File: src/rtl/syn_sys_mem_arb_pkg.sv
// Shared types and sizing helpers for the sys_mem command-port arbiter.
// Latency: n/a (types only); backpressure: n/a.
package syn_sys_mem_arb_pkg;

    localparam int MAX_NUM_AGENTS = 8;

    typedef enum logic {
        IDLE  = 1'b0,
        GRANT = 1'b1
    } arb_state_t;

    // Agent index width, kept at least 1 so a single-agent build still has a tag bit.
    function automatic int agent_id_w(input int num_agents);
        return (num_agents > 1) ? $clog2(num_agents) : 1;
    endfunction

endpackage

File: src/rtl/syn_sys_mem_tag_fifo.sv
// In-order tag FIFO holding the issuing agent of each outstanding read.
// Latency: 1 cycle push-to-visible; backpressure: push ignored while full, pop ignored while empty.
module syn_sys_mem_tag_fifo #(
    parameter int WIDTH = 1,
    parameter int DEPTH = 8
) (
    input  logic             clk,
    input  logic             rst_n,
    input  logic             push,
    input  logic             pop,
    input  logic [WIDTH-1:0] din,
    output logic [WIDTH-1:0] dout,
    output logic             full,
    output logic             empty
);

    localparam int PTR_W = $clog2(DEPTH);
    localparam int CNT_W = PTR_W + 1;

    logic [WIDTH-1:0] mem [DEPTH];
    logic [PTR_W-1:0] wr_ptr;
    logic [PTR_W-1:0] rd_ptr;
    logic [CNT_W-1:0] cnt;
    logic [CNT_W-1:0] cnt_nxt;
    logic             do_push;
    logic             do_pop;

    // Flags are registered, so a pop never makes room for a push in the same cycle.
    assign do_push = push & ~full;
    assign do_pop  = pop & ~empty;
    assign cnt_nxt = cnt + CNT_W'(do_push) - CNT_W'(do_pop);
    assign dout    = mem[rd_ptr];

    always_ff @(posedge clk) begin
        if (do_push) begin
            mem[wr_ptr] <= din;
        end
    end

    always_ff @(posedge clk) begin
        if (!rst_n) begin
            wr_ptr <= '0;
            rd_ptr <= '0;
            cnt    <= '0;
            full   <= 1'b0;
            empty  <= 1'b1;
        end else begin
            if (do_push) begin
                wr_ptr <= wr_ptr + PTR_W'(1);
            end
            if (do_pop) begin
                rd_ptr <= rd_ptr + PTR_W'(1);
            end
            cnt   <= cnt_nxt;
            full  <= (cnt_nxt == CNT_W'(DEPTH));
            empty <= (cnt_nxt == '0);
        end
    end

endmodule

File: src/rtl/syn_sys_mem_arb.sv
// Round-robin arbiter sharing the sys_mem controller command port; read data is steered back by tag.
// Latency: 1-cycle grant from IDLE, then 1 cmd/cycle; backpressure: cntrlr_wait and a full tag FIFO stall the owner.
module syn_sys_mem_arb
    import syn_sys_mem_arb_pkg::*;
#(
    parameter int NUM_AGENTS    = 2,
    parameter int DATA_W        = 32,
    parameter int ADDR_W        = 27,
    parameter int MAX_BURST     = 16,
    parameter int RD_OSTD_DEPTH = 8
) (
    input  logic                         clk,
    input  logic                         rst_n,
    input  logic [NUM_AGENTS-1:0]        agent_wren,
    input  logic [NUM_AGENTS-1:0]        agent_rden,
    input  logic [NUM_AGENTS*ADDR_W-1:0] agent_addr,
    input  logic [NUM_AGENTS*DATA_W-1:0] agent_wdata,
    output logic [NUM_AGENTS-1:0]        agent_wait,
    output logic [NUM_AGENTS-1:0]        agent_rd_valid,
    output logic [DATA_W-1:0]            agent_rdata,
    input  logic                         cntrlr_wait,
    output logic                         cntrlr_wren,
    output logic                         cntrlr_rden,
    output logic [ADDR_W-1:0]            cntrlr_addr,
    output logic [DATA_W-1:0]            cntrlr_wdata,
    input  logic                         cntrlr_rd_valid,
    input  logic [DATA_W-1:0]            cntrlr_rdata,
    output logic                         rd_underflow_err
);

    localparam int ID_W = agent_id_w(NUM_AGENTS);
    localparam int BC_W = $clog2(MAX_BURST + 1);
    localparam logic [BC_W-1:0] BURST_LAST = BC_W'(MAX_BURST - 1);

    arb_state_t      state;
    arb_state_t      state_nxt;
    logic [ID_W-1:0] owner;
    logic [ID_W-1:0] owner_nxt;
    logic [ID_W-1:0] last_owner;
    logic [ID_W-1:0] rr_pick;
    logic [BC_W-1:0] burst_cnt;
    logic            accept;

    logic [NUM_AGENTS-1:0] req;
    logic [NUM_AGENTS-1:0] req_rot;
    logic [ADDR_W-1:0]     addr_arr  [NUM_AGENTS];
    logic [DATA_W-1:0]     wdata_arr [NUM_AGENTS];

    logic            tag_push;
    logic            tag_pop;
    logic            tag_full;
    logic            tag_empty;
    logic [ID_W-1:0] tag_dout;

    assign req = agent_wren | agent_rden;

    always_comb begin
        for (int i = 0; i < NUM_AGENTS; i++) begin
            addr_arr[i]  = agent_addr[i*ADDR_W +: ADDR_W];
            wdata_arr[i] = agent_wdata[i*DATA_W +: DATA_W];
        end
    end

    // Rotate requests so bit 0 is the agent after last_owner; lowest set bit wins.
    assign req_rot = NUM_AGENTS'({req, req} >> (last_owner + ID_W'(1)));

    always_comb begin
        rr_pick = '0;
        for (int i = NUM_AGENTS - 1; i >= 0; i--) begin
            if (req_rot[i]) begin
                rr_pick = ID_W'((int'(last_owner) + 1 + i) % NUM_AGENTS);
            end
        end
    end

    always_comb begin
        state_nxt    = state;
        owner_nxt    = owner;
        cntrlr_wren  = 1'b0;
        cntrlr_rden  = 1'b0;
        cntrlr_addr  = '0;
        cntrlr_wdata = '0;
        agent_wait   = '1;
        accept       = 1'b0;
        case (state)
            IDLE: begin
                if (|req) begin
                    state_nxt = GRANT;
                    owner_nxt = rr_pick;
                end
            end
            GRANT: begin
                cntrlr_wren  = agent_wren[owner];
                cntrlr_rden  = agent_rden[owner] & ~tag_full;
                cntrlr_addr  = addr_arr[owner];
                cntrlr_wdata = wdata_arr[owner];
                accept       = (cntrlr_wren | cntrlr_rden) & ~cntrlr_wait;
                agent_wait[owner] = ~accept;
                // A stalled command keeps req[owner] high, so the grant is held.
                if ((accept && (burst_cnt == BURST_LAST)) || !req[owner]) begin
                    state_nxt = IDLE;
                end
            end
            default: state_nxt = IDLE;
        endcase
    end

    always_ff @(posedge clk) begin
        if (!rst_n) begin
            state            <= IDLE;
            owner            <= '0;
            last_owner       <= ID_W'(NUM_AGENTS - 1);
            burst_cnt        <= '0;
            rd_underflow_err <= 1'b0;
        end else begin
            state <= state_nxt;
            owner <= owner_nxt;
            if (state == IDLE) begin
                burst_cnt <= '0;
            end else if (accept) begin
                burst_cnt <= burst_cnt + BC_W'(1);
            end
            if ((state == GRANT) && (state_nxt == IDLE)) begin
                last_owner <= owner;
            end
            if (cntrlr_rd_valid && tag_empty) begin
                rd_underflow_err <= 1'b1;
            end
        end
    end

    assign tag_push = cntrlr_rden & ~cntrlr_wait;
    assign tag_pop  = cntrlr_rd_valid & ~tag_empty;

    syn_sys_mem_tag_fifo #(
        .WIDTH (ID_W),
        .DEPTH (RD_OSTD_DEPTH)
    ) u_tag_fifo (
        .clk   (clk),
        .rst_n (rst_n),
        .push  (tag_push),
        .pop   (tag_pop),
        .din   (owner),
        .dout  (tag_dout),
        .full  (tag_full),
        .empty (tag_empty)
    );

    always_comb begin
        agent_rd_valid = '0;
        if (tag_pop) begin
            agent_rd_valid[tag_dout] = 1'b1;
        end
    end

    assign agent_rdata = cntrlr_rdata;

endmodule

File: config.mk
export PLATFORM = ihp-sg13g2
export DESIGN_NAME = syn_sys_mem_arb
export DESIGN_NICKNAME = d
export VERILOG_FILES = /design/src/rtl/syn_sys_mem_arb_pkg.sv /design/src/rtl/syn_sys_mem_tag_fifo.sv /design/src/rtl/syn_sys_mem_arb.sv
export SDC_FILE = /design/constraint.sdc
export NUM_CORES = 1
export LEC_CHECK = 0
export ABC_AREA = 0
export BUFFER_PORTS_ARGS = -buffer_cell sg13g2_buf_4
export CAP_MARGIN = 20
export CORE_MARGIN = 30
export CORE_UTILIZATION = 47
export CTS_CLUSTER_DIAMETER = 100
export DETAILED_ROUTE_END_ITERATION = 10
export PLACE_DENSITY = 0.89
export SYNTH_ARGS = -nofsm -noshare
export SYNTH_HDL_FRONTEND = slang
export SYNTH_SLANG_ARGS = --single-unit
File: constraint.sdc
create_clock -name clk -period 2.3 [get_ports clk]
set_input_delay 0.345 -clock clk [delete_from_list [all_inputs] [get_ports clk]]
set_output_delay 0.345 -clock clk [all_outputs]
set_load 0.01 [all_outputs]
==> metrics, run 1 <==
cells after synthesis=360; internal power=about 1.3 mW; Worst Reg-to-Reg Cells=6; Final HPWL DP=18.0 mm; hold depth=2; fin. max-slew vios=0; cells along the critical path=buf_2 -> buf_1 -> buf_1 -> mux2_1 -> and2_1 -> buf_4; WP buf/inv=4; Reg area=about 1600 um2; CP endpoint kind=primary output; hold_ws=0.285 ns; synth top area cells=dfrbpq_1, mux2_1, and2_1; top cell type's share of synthesized area=about 30%; Least-Margin Pin Slew=0.363 ns; Seq/Total Area, Yosys=29.2%; Max-slew headroom=between 80% and 90%; Longest Clk Path Bufs=2; share of layout cells above drive strength 1=37.6%; Synth area leader=dfrbpq_1; Yosys warning total=1; Psw=0.386 mW; placed cell area=8050 um2; Worst VDD drop=2.65 mV; First-pass DRT Iterations=4; compound-gate portion of the synthesized area=2.70%; CP startpoint kind=register; n_taps=0; Hold Crit Class=reg2reg; RSZ-0062 raised after global routing=no; skew final=0.00490 ns; FF-to-FF Start=owner$_SDFFE_PN0P_; clock power share=15.8%; Hold Path End=rd_underflow_err$_SDFFE_PN0P_; flop2flop setup slack=0.85 ns; Die Area=~28000 um2; critical path type=reg2out; Net Sw Frac=22.8%; final-layout fill cell count=528; final setup vio count=0; Worst-path clk slew=0.04 ns; initial antenna violation count=0; final wirelength=roughly 20 mm; Core Region=~11000 um2; DRT antenna net count=0; area of the multi-input gates=~3200 um2; post-synthesis xor/xnor area fraction=1.62%; Critical Path Slowest Stage Cell=dfrbpq_1; cts bufs inserted=9; vias per inst=5.36; crit path max fanout=8; Wirelength per Cell=35.2 um; min-delay src=rd_underflow_err$_SDFFE_PN0P_; Worst path max stage delay=0.27 ns; Metal4 wire len=285 um; GP Congestion=roughly 0.75; routed wl Metal3=11.7 mm; cell family with most CP delay=buffers and inverters; clock latency on the worst-skew pair=0.22 ns; CTS HTree Levels=3; post-CTS setup buffers=0; Synth Register Bits=32; fin area=between 8000 and 9000 um2; Reg2Reg Capture Point=burst_cnt[1]$_SDFFE_PN0P_; Simple-Gate Fraction of Synth Area=27.0%; Worst path most repeated cell=buf_1; Post-synth top cells=mux2_1, and2_1, buf_1, dfrbpq_1, nor2_1; Metal2 Routed Length=7.44 mm; f_max=567 MHz; port bufs=191; hold-fix buffers at CTS=0; Synth-to-Final Area Change=52.3%; max cap viols=0; Primary FF master, synth=dfrbpq_1; fin crit period=about 1.8 ns; GRT Residual Overflow=0; Die Width=167 um; synthesized cell area=5370 um2; NumNets Final=718; Die H=167 um; DRT iter0 DRCs=roughly 140; vias=around 3000; syn_area_per_cell=14.9 um2; vias in the first global route=2968; post-synthesis mux area share=28.8%; cts repair resizes=0; Yosys cell types=32; Worst Path Arrival=1.42 ns; TritonCTS clock tree=built; Seq pwr share=49.3%; outcome=finished clean; period utilization=about three quarters; cell area power density=slightly above 200 nW/um2; Total Routing Usage GR=9.24%; first-pass GRT wire length=26.9 mm; combinational fraction of design power=34.9%; CP required=1.96 ns; TritonCTS sink count=32; root buf cell=buf_4; endpoints failing hold=0; top-count cell post-synth=mux2_1; largest net degree at the start of global routing=9; DRC viols=0; IO Pins=256; Starting Density=47.6%; Diodes inserted=0; max-fanout violation count=0; Sum Neg Setup Slack=0 ns; largest family of logic cells by synthesized area=multiplexers; row cnt=28; Leak=269 nW
final cells by class:
cell class / count / share of cell area, %
clock buffer: 9 / 1.60
inverter: 6 / 0.399
multi-input combinational: 259 / 39.5
sequential: 32 / 19.2
tie: 32 / 2.84
timing repair buffer: 220 / 36.5
state kept, by name (all words and copies together) (netlist names), named ones only:
register	cells
state	1
u_tag_fifo.empty	1
last_owner	1
burst_cnt	5
u_tag_fifo.full	1
u_tag_fifo.rd_ptr	3
u_tag_fifo.mem	8
rd_underflow_err	1
owner	1
u_tag_fifo.wr_ptr	3
u_tag_fifo.cnt	4
per-layer routing:
metal / up-vias / track usage, % / share of wire, %
Metal1: 1570 / - / -
Metal2: 1355 / 16.9 / 38
Metal3: 60 / 19.2 / 60
Metal4: 6 / 0.111 / 1.5
Metal5: - / 0.262 / 0.80
per-stage QoR:
| stage | setup slack (ns) | cells | utilization [%] | total power [mW] |
|---|---|---|---|---|
| after global routing | 0.435 | 558 | 72.5 | 1.77 |
| after floorplan | 1.15 | 391 | - | 1.17 |
| after detailed placement | 0.771 | 549 | 71.3 | 1.44 |
| final | 0.535 | 558 | 72.5 | 1.70 |
| after global placement | 0.820 | 549 | 71.3 | 1.42 |
| after CTS | 0.523 | 558 | 72.5 | 1.71 |
power by group through the flow:
stage               sequential [mW]  combinational [mW]  clock (mW)
finish                        0.836               0.591       0.269
global route                  0.840               0.631       0.301
CTS                           0.836               0.594       0.275
detailed placement            0.844               0.592           0
global placement              0.842               0.579           0
floorplan                     0.830               0.339           0
cell families (layout without fill, tap and decap cells):
group,Yosys count,in the layout
buffers and inverters,68,235
flip-flops,32,32
multiplexers,83,83
AO/OA/AOI/OAI,15,15
AND/OR/NAND/NOR,155,155
other,1,32
XOR/XNOR,6,6
tightest hold or removal path, stage by stage, from the launching register on:
cell,delay (ns)
dfrbpq_1,0.18
a21oi_1,0.04
nor2_1,0.03
cells in the final DEF (no fill, tap or decap):
master / n
buf_4: 200
nor4_2: 3
nand2b_1: 4
tiehi: 32
mux4_1: 2
buf_1: 28
nand2_1: 7
a21oi_1: 6
or3_1: 1
xor2_1: 2
inv_1: 6
nor3_1: 3
and2_1: 74
mux2_1: 80
or2_1: 2
and3_1: 2
dfrbpq_1: 32
mux2_2: 1
xnor2_1: 4
nand4_1: 7
nor2b_2: 1
nor4_1: 2
nor3_2: 4
nor2b_1: 3
and4_1: 2
buf_2: 1
nand3b_1: 1
o21ai_1: 4
nor2_1: 32
a22oi_1: 5
nand3_1: 7
worst max-delay path by stage:
stage,end,depth (start not counted),start
after global placement,cntrlr_wdata[5],6,owner$_SDFFE_PN0P_
final,cntrlr_wdata[27],6,owner$_SDFFE_PN0P_
after floorplan,agent_wait[1],5,agent_rden[0]
after detailed placement,cntrlr_wdata[27],6,owner$_SDFFE_PN0P_
after CTS,cntrlr_wdata[27],6,owner$_SDFFE_PN0P_
after global routing,cntrlr_wdata[27],6,owner$_SDFFE_PN0P_
No activity file was read; power rests on OpenSTA's default activity.
==> run 2: changes to the inputs <==
--- a/config.mk
+++ b/config.mk
@@ -5,14 +5,14 @@
 export SDC_FILE = /design/constraint.sdc
 export NUM_CORES = 1
 export LEC_CHECK = 0
-export ABC_AREA = 0
+export ABC_AREA = 1
 export BUFFER_PORTS_ARGS = -buffer_cell sg13g2_buf_4
 export CAP_MARGIN = 20
 export CORE_MARGIN = 30
-export CORE_UTILIZATION = 47
+export CORE_UTILIZATION = 42
 export CTS_CLUSTER_DIAMETER = 100
 export DETAILED_ROUTE_END_ITERATION = 10
-export PLACE_DENSITY = 0.89
+export PLACE_DENSITY = 0.83
 export SYNTH_ARGS = -nofsm -noshare
 export SYNTH_HDL_FRONTEND = slang
 export SYNTH_SLANG_ARGS = --single-unit
==> constraint.sdc (replaced) <==
create_clock -name clk -period 1.75 [get_ports clk]
set_input_delay 0.2625 -clock clk [delete_from_list [all_inputs] [get_ports clk]]
set_output_delay 0.2625 -clock clk [all_outputs]
set_load 0.01 [all_outputs]
==> metrics, run 2 <==
Placed Cells=637 (+16%); period utilization=91.9%; top-count cell post-synth=inv_1; PnR worst setup slack=0.141 ns (-0.393 ns); final cell count without fillers=646 (+16%); vias in the first global route=3290 (+11%); final wirelength=18.3 mm (-6.9%); row cnt=28 (unchanged); placed cell area=7610 um2 (-5.5%); top cell type's share of synthesized area=32.5% (+3.3 points); Die H=167 um (+0.16%); share of layout cells above drive strength 1=33.1% (-4.5 points); Seq/Total Area, Yosys=32.5% (+3.3 points); grt Metal4 use=0.269% (+0.16 points); pre-CTS WS=0.398 ns (-0.374 ns); n_taps=0 (unchanged); DRT iter0 DRCs=182 (+29%); max-fanout violation count=0 (unchanged); CTS HTree Levels=3 (unchanged); Leak=281 nW (+4.6%); GP Congestion=0.666 (-11%); hold-fix buffers at CTS=0 (unchanged); Max-slew headroom=90.7% (+5.2 points); vias=3420 (+14%); crit path max fanout=8 (unchanged); Largest Register=u_tag_fifo.mem; DRT antenna net count=0 (unchanged); Hold Crit Class=in2reg; synth top area cells=dfrbpq_1, o21ai_1, a21oi_1; TritonCTS sink count=32 (unchanged); Post-synth top cells=inv_1, o21ai_1, a21oi_1, buf_1, nand2_1; Primary FF master, synth=dfrbpq_1; Synth-to-Final Area Change=60.4%; first-pass GRT wire length=25.9 mm (-3.8%); outcome=finished clean; largest net degree at the start of global routing=9 (unchanged); GRT Residual Overflow=0 (unchanged); critical path type=reg2out; Longest Clk Path Bufs=2 (unchanged); most common cell after layout, fill and taps aside=buf_4; post-CTS setup buffers=0 (unchanged); Yosys warning total=1 (unchanged); Metal2 Track Usage GR=19.7% (+2.8 points); CP required=1.49 ns (-0.47 ns); Metal2 Routed Length=8.73 mm (+17%); TritonCTS clock tree=built; Synth Register Bits=32 (unchanged); Total Routing Usage GR=8.59% (-0.65 points); DRC viols=0 (unchanged); Die Area=27900 um2 (+0.33%); max cap viols=0 (unchanged); Final HPWL DP=16.8 mm (-6.5%); clock latency on the worst-skew pair=0.22 ns (about the same); Die Width=167 um (+0.16%); syn_area_per_cell=11.0 um2 (-26%); total power=2.20 mW (+30%); cts bufs inserted=9 (unchanged); IO Pins=256 (unchanged); fin area=7740 um2 (-5.4%); routed wl Metal3=9.02 mm (-23%); synthesized cell area=4820 um2 (-10%); Worst-path clk slew=0.04 ns (about the same); Least-Margin Pin Slew=0.232 ns (-0.131 ns); f_max=roughly 620 MHz; Sum Neg Setup Slack=0 ns (unchanged); cells after synthesis=438 (+22%); cell area power density=285 nW/um2 (+37%); initial antenna violation count=0 (unchanged); vias per inst=5.29 (-1.2%); Metal3 Use GR=14.9% (-4.3 points); top flop regs=u_tag_fifo.mem x8, burst_cnt x5, u_tag_fifo.cnt x4; final setup vio count=0 (unchanged); Core Region=11300 um2 (unchanged); CP startpoint kind=register; Yosys cell types=23 (-28%); Starting Density=42.8% (-4.8 points); hold depth=2 (unchanged); Worst Path Arrival=1.35 ns (-0.07 ns); root buf cell=buf_4; max reg flops=8 (unchanged); final-layout fill cell count=610 (+16%); fin. max-slew vios=0 (unchanged); Worst Reg-to-Reg Cells=8 (+2); RSZ-0062 raised after global routing=no; fin crit period=1.61 ns; NumNets Final=806 (+12%); endpoints failing hold=0 (unchanged); Metal4 wire len=509 um (+79%); skew final=0.00476 ns (-0.000144 ns); port bufs=191 (unchanged); CP endpoint kind=primary output; leading cell types in the layout, fill and taps excluded=buf_4, inv_1, o21ai_1, a21oi_1, nand2_1; Diodes inserted=0 (unchanged); grt peak-use layer=Metal2; First-pass DRT Iterations=4 (unchanged); cts repair resizes=0 (unchanged); Worst VDD drop=8.41 mV (+220%); Synth area leader=dfrbpq_1; Wirelength per Cell=28.3 um (-20%)
run 2: final timing paths:
path                                                   startpoint                                end  slack (ns)
worst max-delay path                           owner$_SDFFE_PN0P_                     cntrlr_addr[8]        0.14
worst min-delay path                                        rst_n        u_tag_fifo.empty$_SDFF_PN1_        0.22
worst max register to register                 owner$_SDFFE_PN0P_          burst_cnt[2]$_SDFFE_PN0P_        0.51
worst min register to register  u_tag_fifo.rd_ptr[2]$_SDFFE_PN0P_  u_tag_fifo.rd_ptr[2]$_SDFFE_PN0P_        0.29
run 2: routing by layer:
layer / share of wire [%] / vias to the layer above
Metal1: - / 1776
Metal2: 48 / 1521
Metal3: 49 / 123
Metal4: 2.8 / 0
Metal5: 0 / -
run 2: layout make-up:
class,instances,area [um2],share of cell area [%]
repair buffers,223,3010,38.9
multi-input cells,258,2290,29.6
flip-flops and latches,32,1570,20.3
inverters,92,512,6.61
tie cells,32,232,3.00
clock buffers,9,131,1.69
run 2: logic make-up after synthesis:
| logic type | after synthesis | share of synthesized area [%] |
|---|---|---|
| other | 1 | 0.150 |
| xor gates and xnor gates | 3 | 0.903 |
| AOI/OAI and AO/OA | 149 | 28.2 |
| DFF | 32 | 32.5 |
| buffers and inverters | 147 | 19.9 |
| and+or+nand+nor | 106 | 18.4 |
run 2: per-stage QoR:
step                      utilization (%)  hold WS (ns)
after global routing                 68.6         0.215
after CTS                            68.6         0.216
after floorplan                         -         0.256
after global placement               67.4         0.275
final                                68.6         0.223
after detailed placement             67.4         0.282
run 2: worst max-delay path, stage by stage (launching register included):
cell      delay (ns)
dfrbpq_1        0.25
buf_1           0.17
buf_1           0.18
buf_1           0.19
o21ai_1         0.10
a21oi_1         0.11
buf_4           0.13
run 2: report_power, final:
part           switching, mW  total, mW  internal (mW)
logic                  0.351      0.741          0.391
registers             0.0273       1.11           1.08
clock network          0.166      0.354          0.188
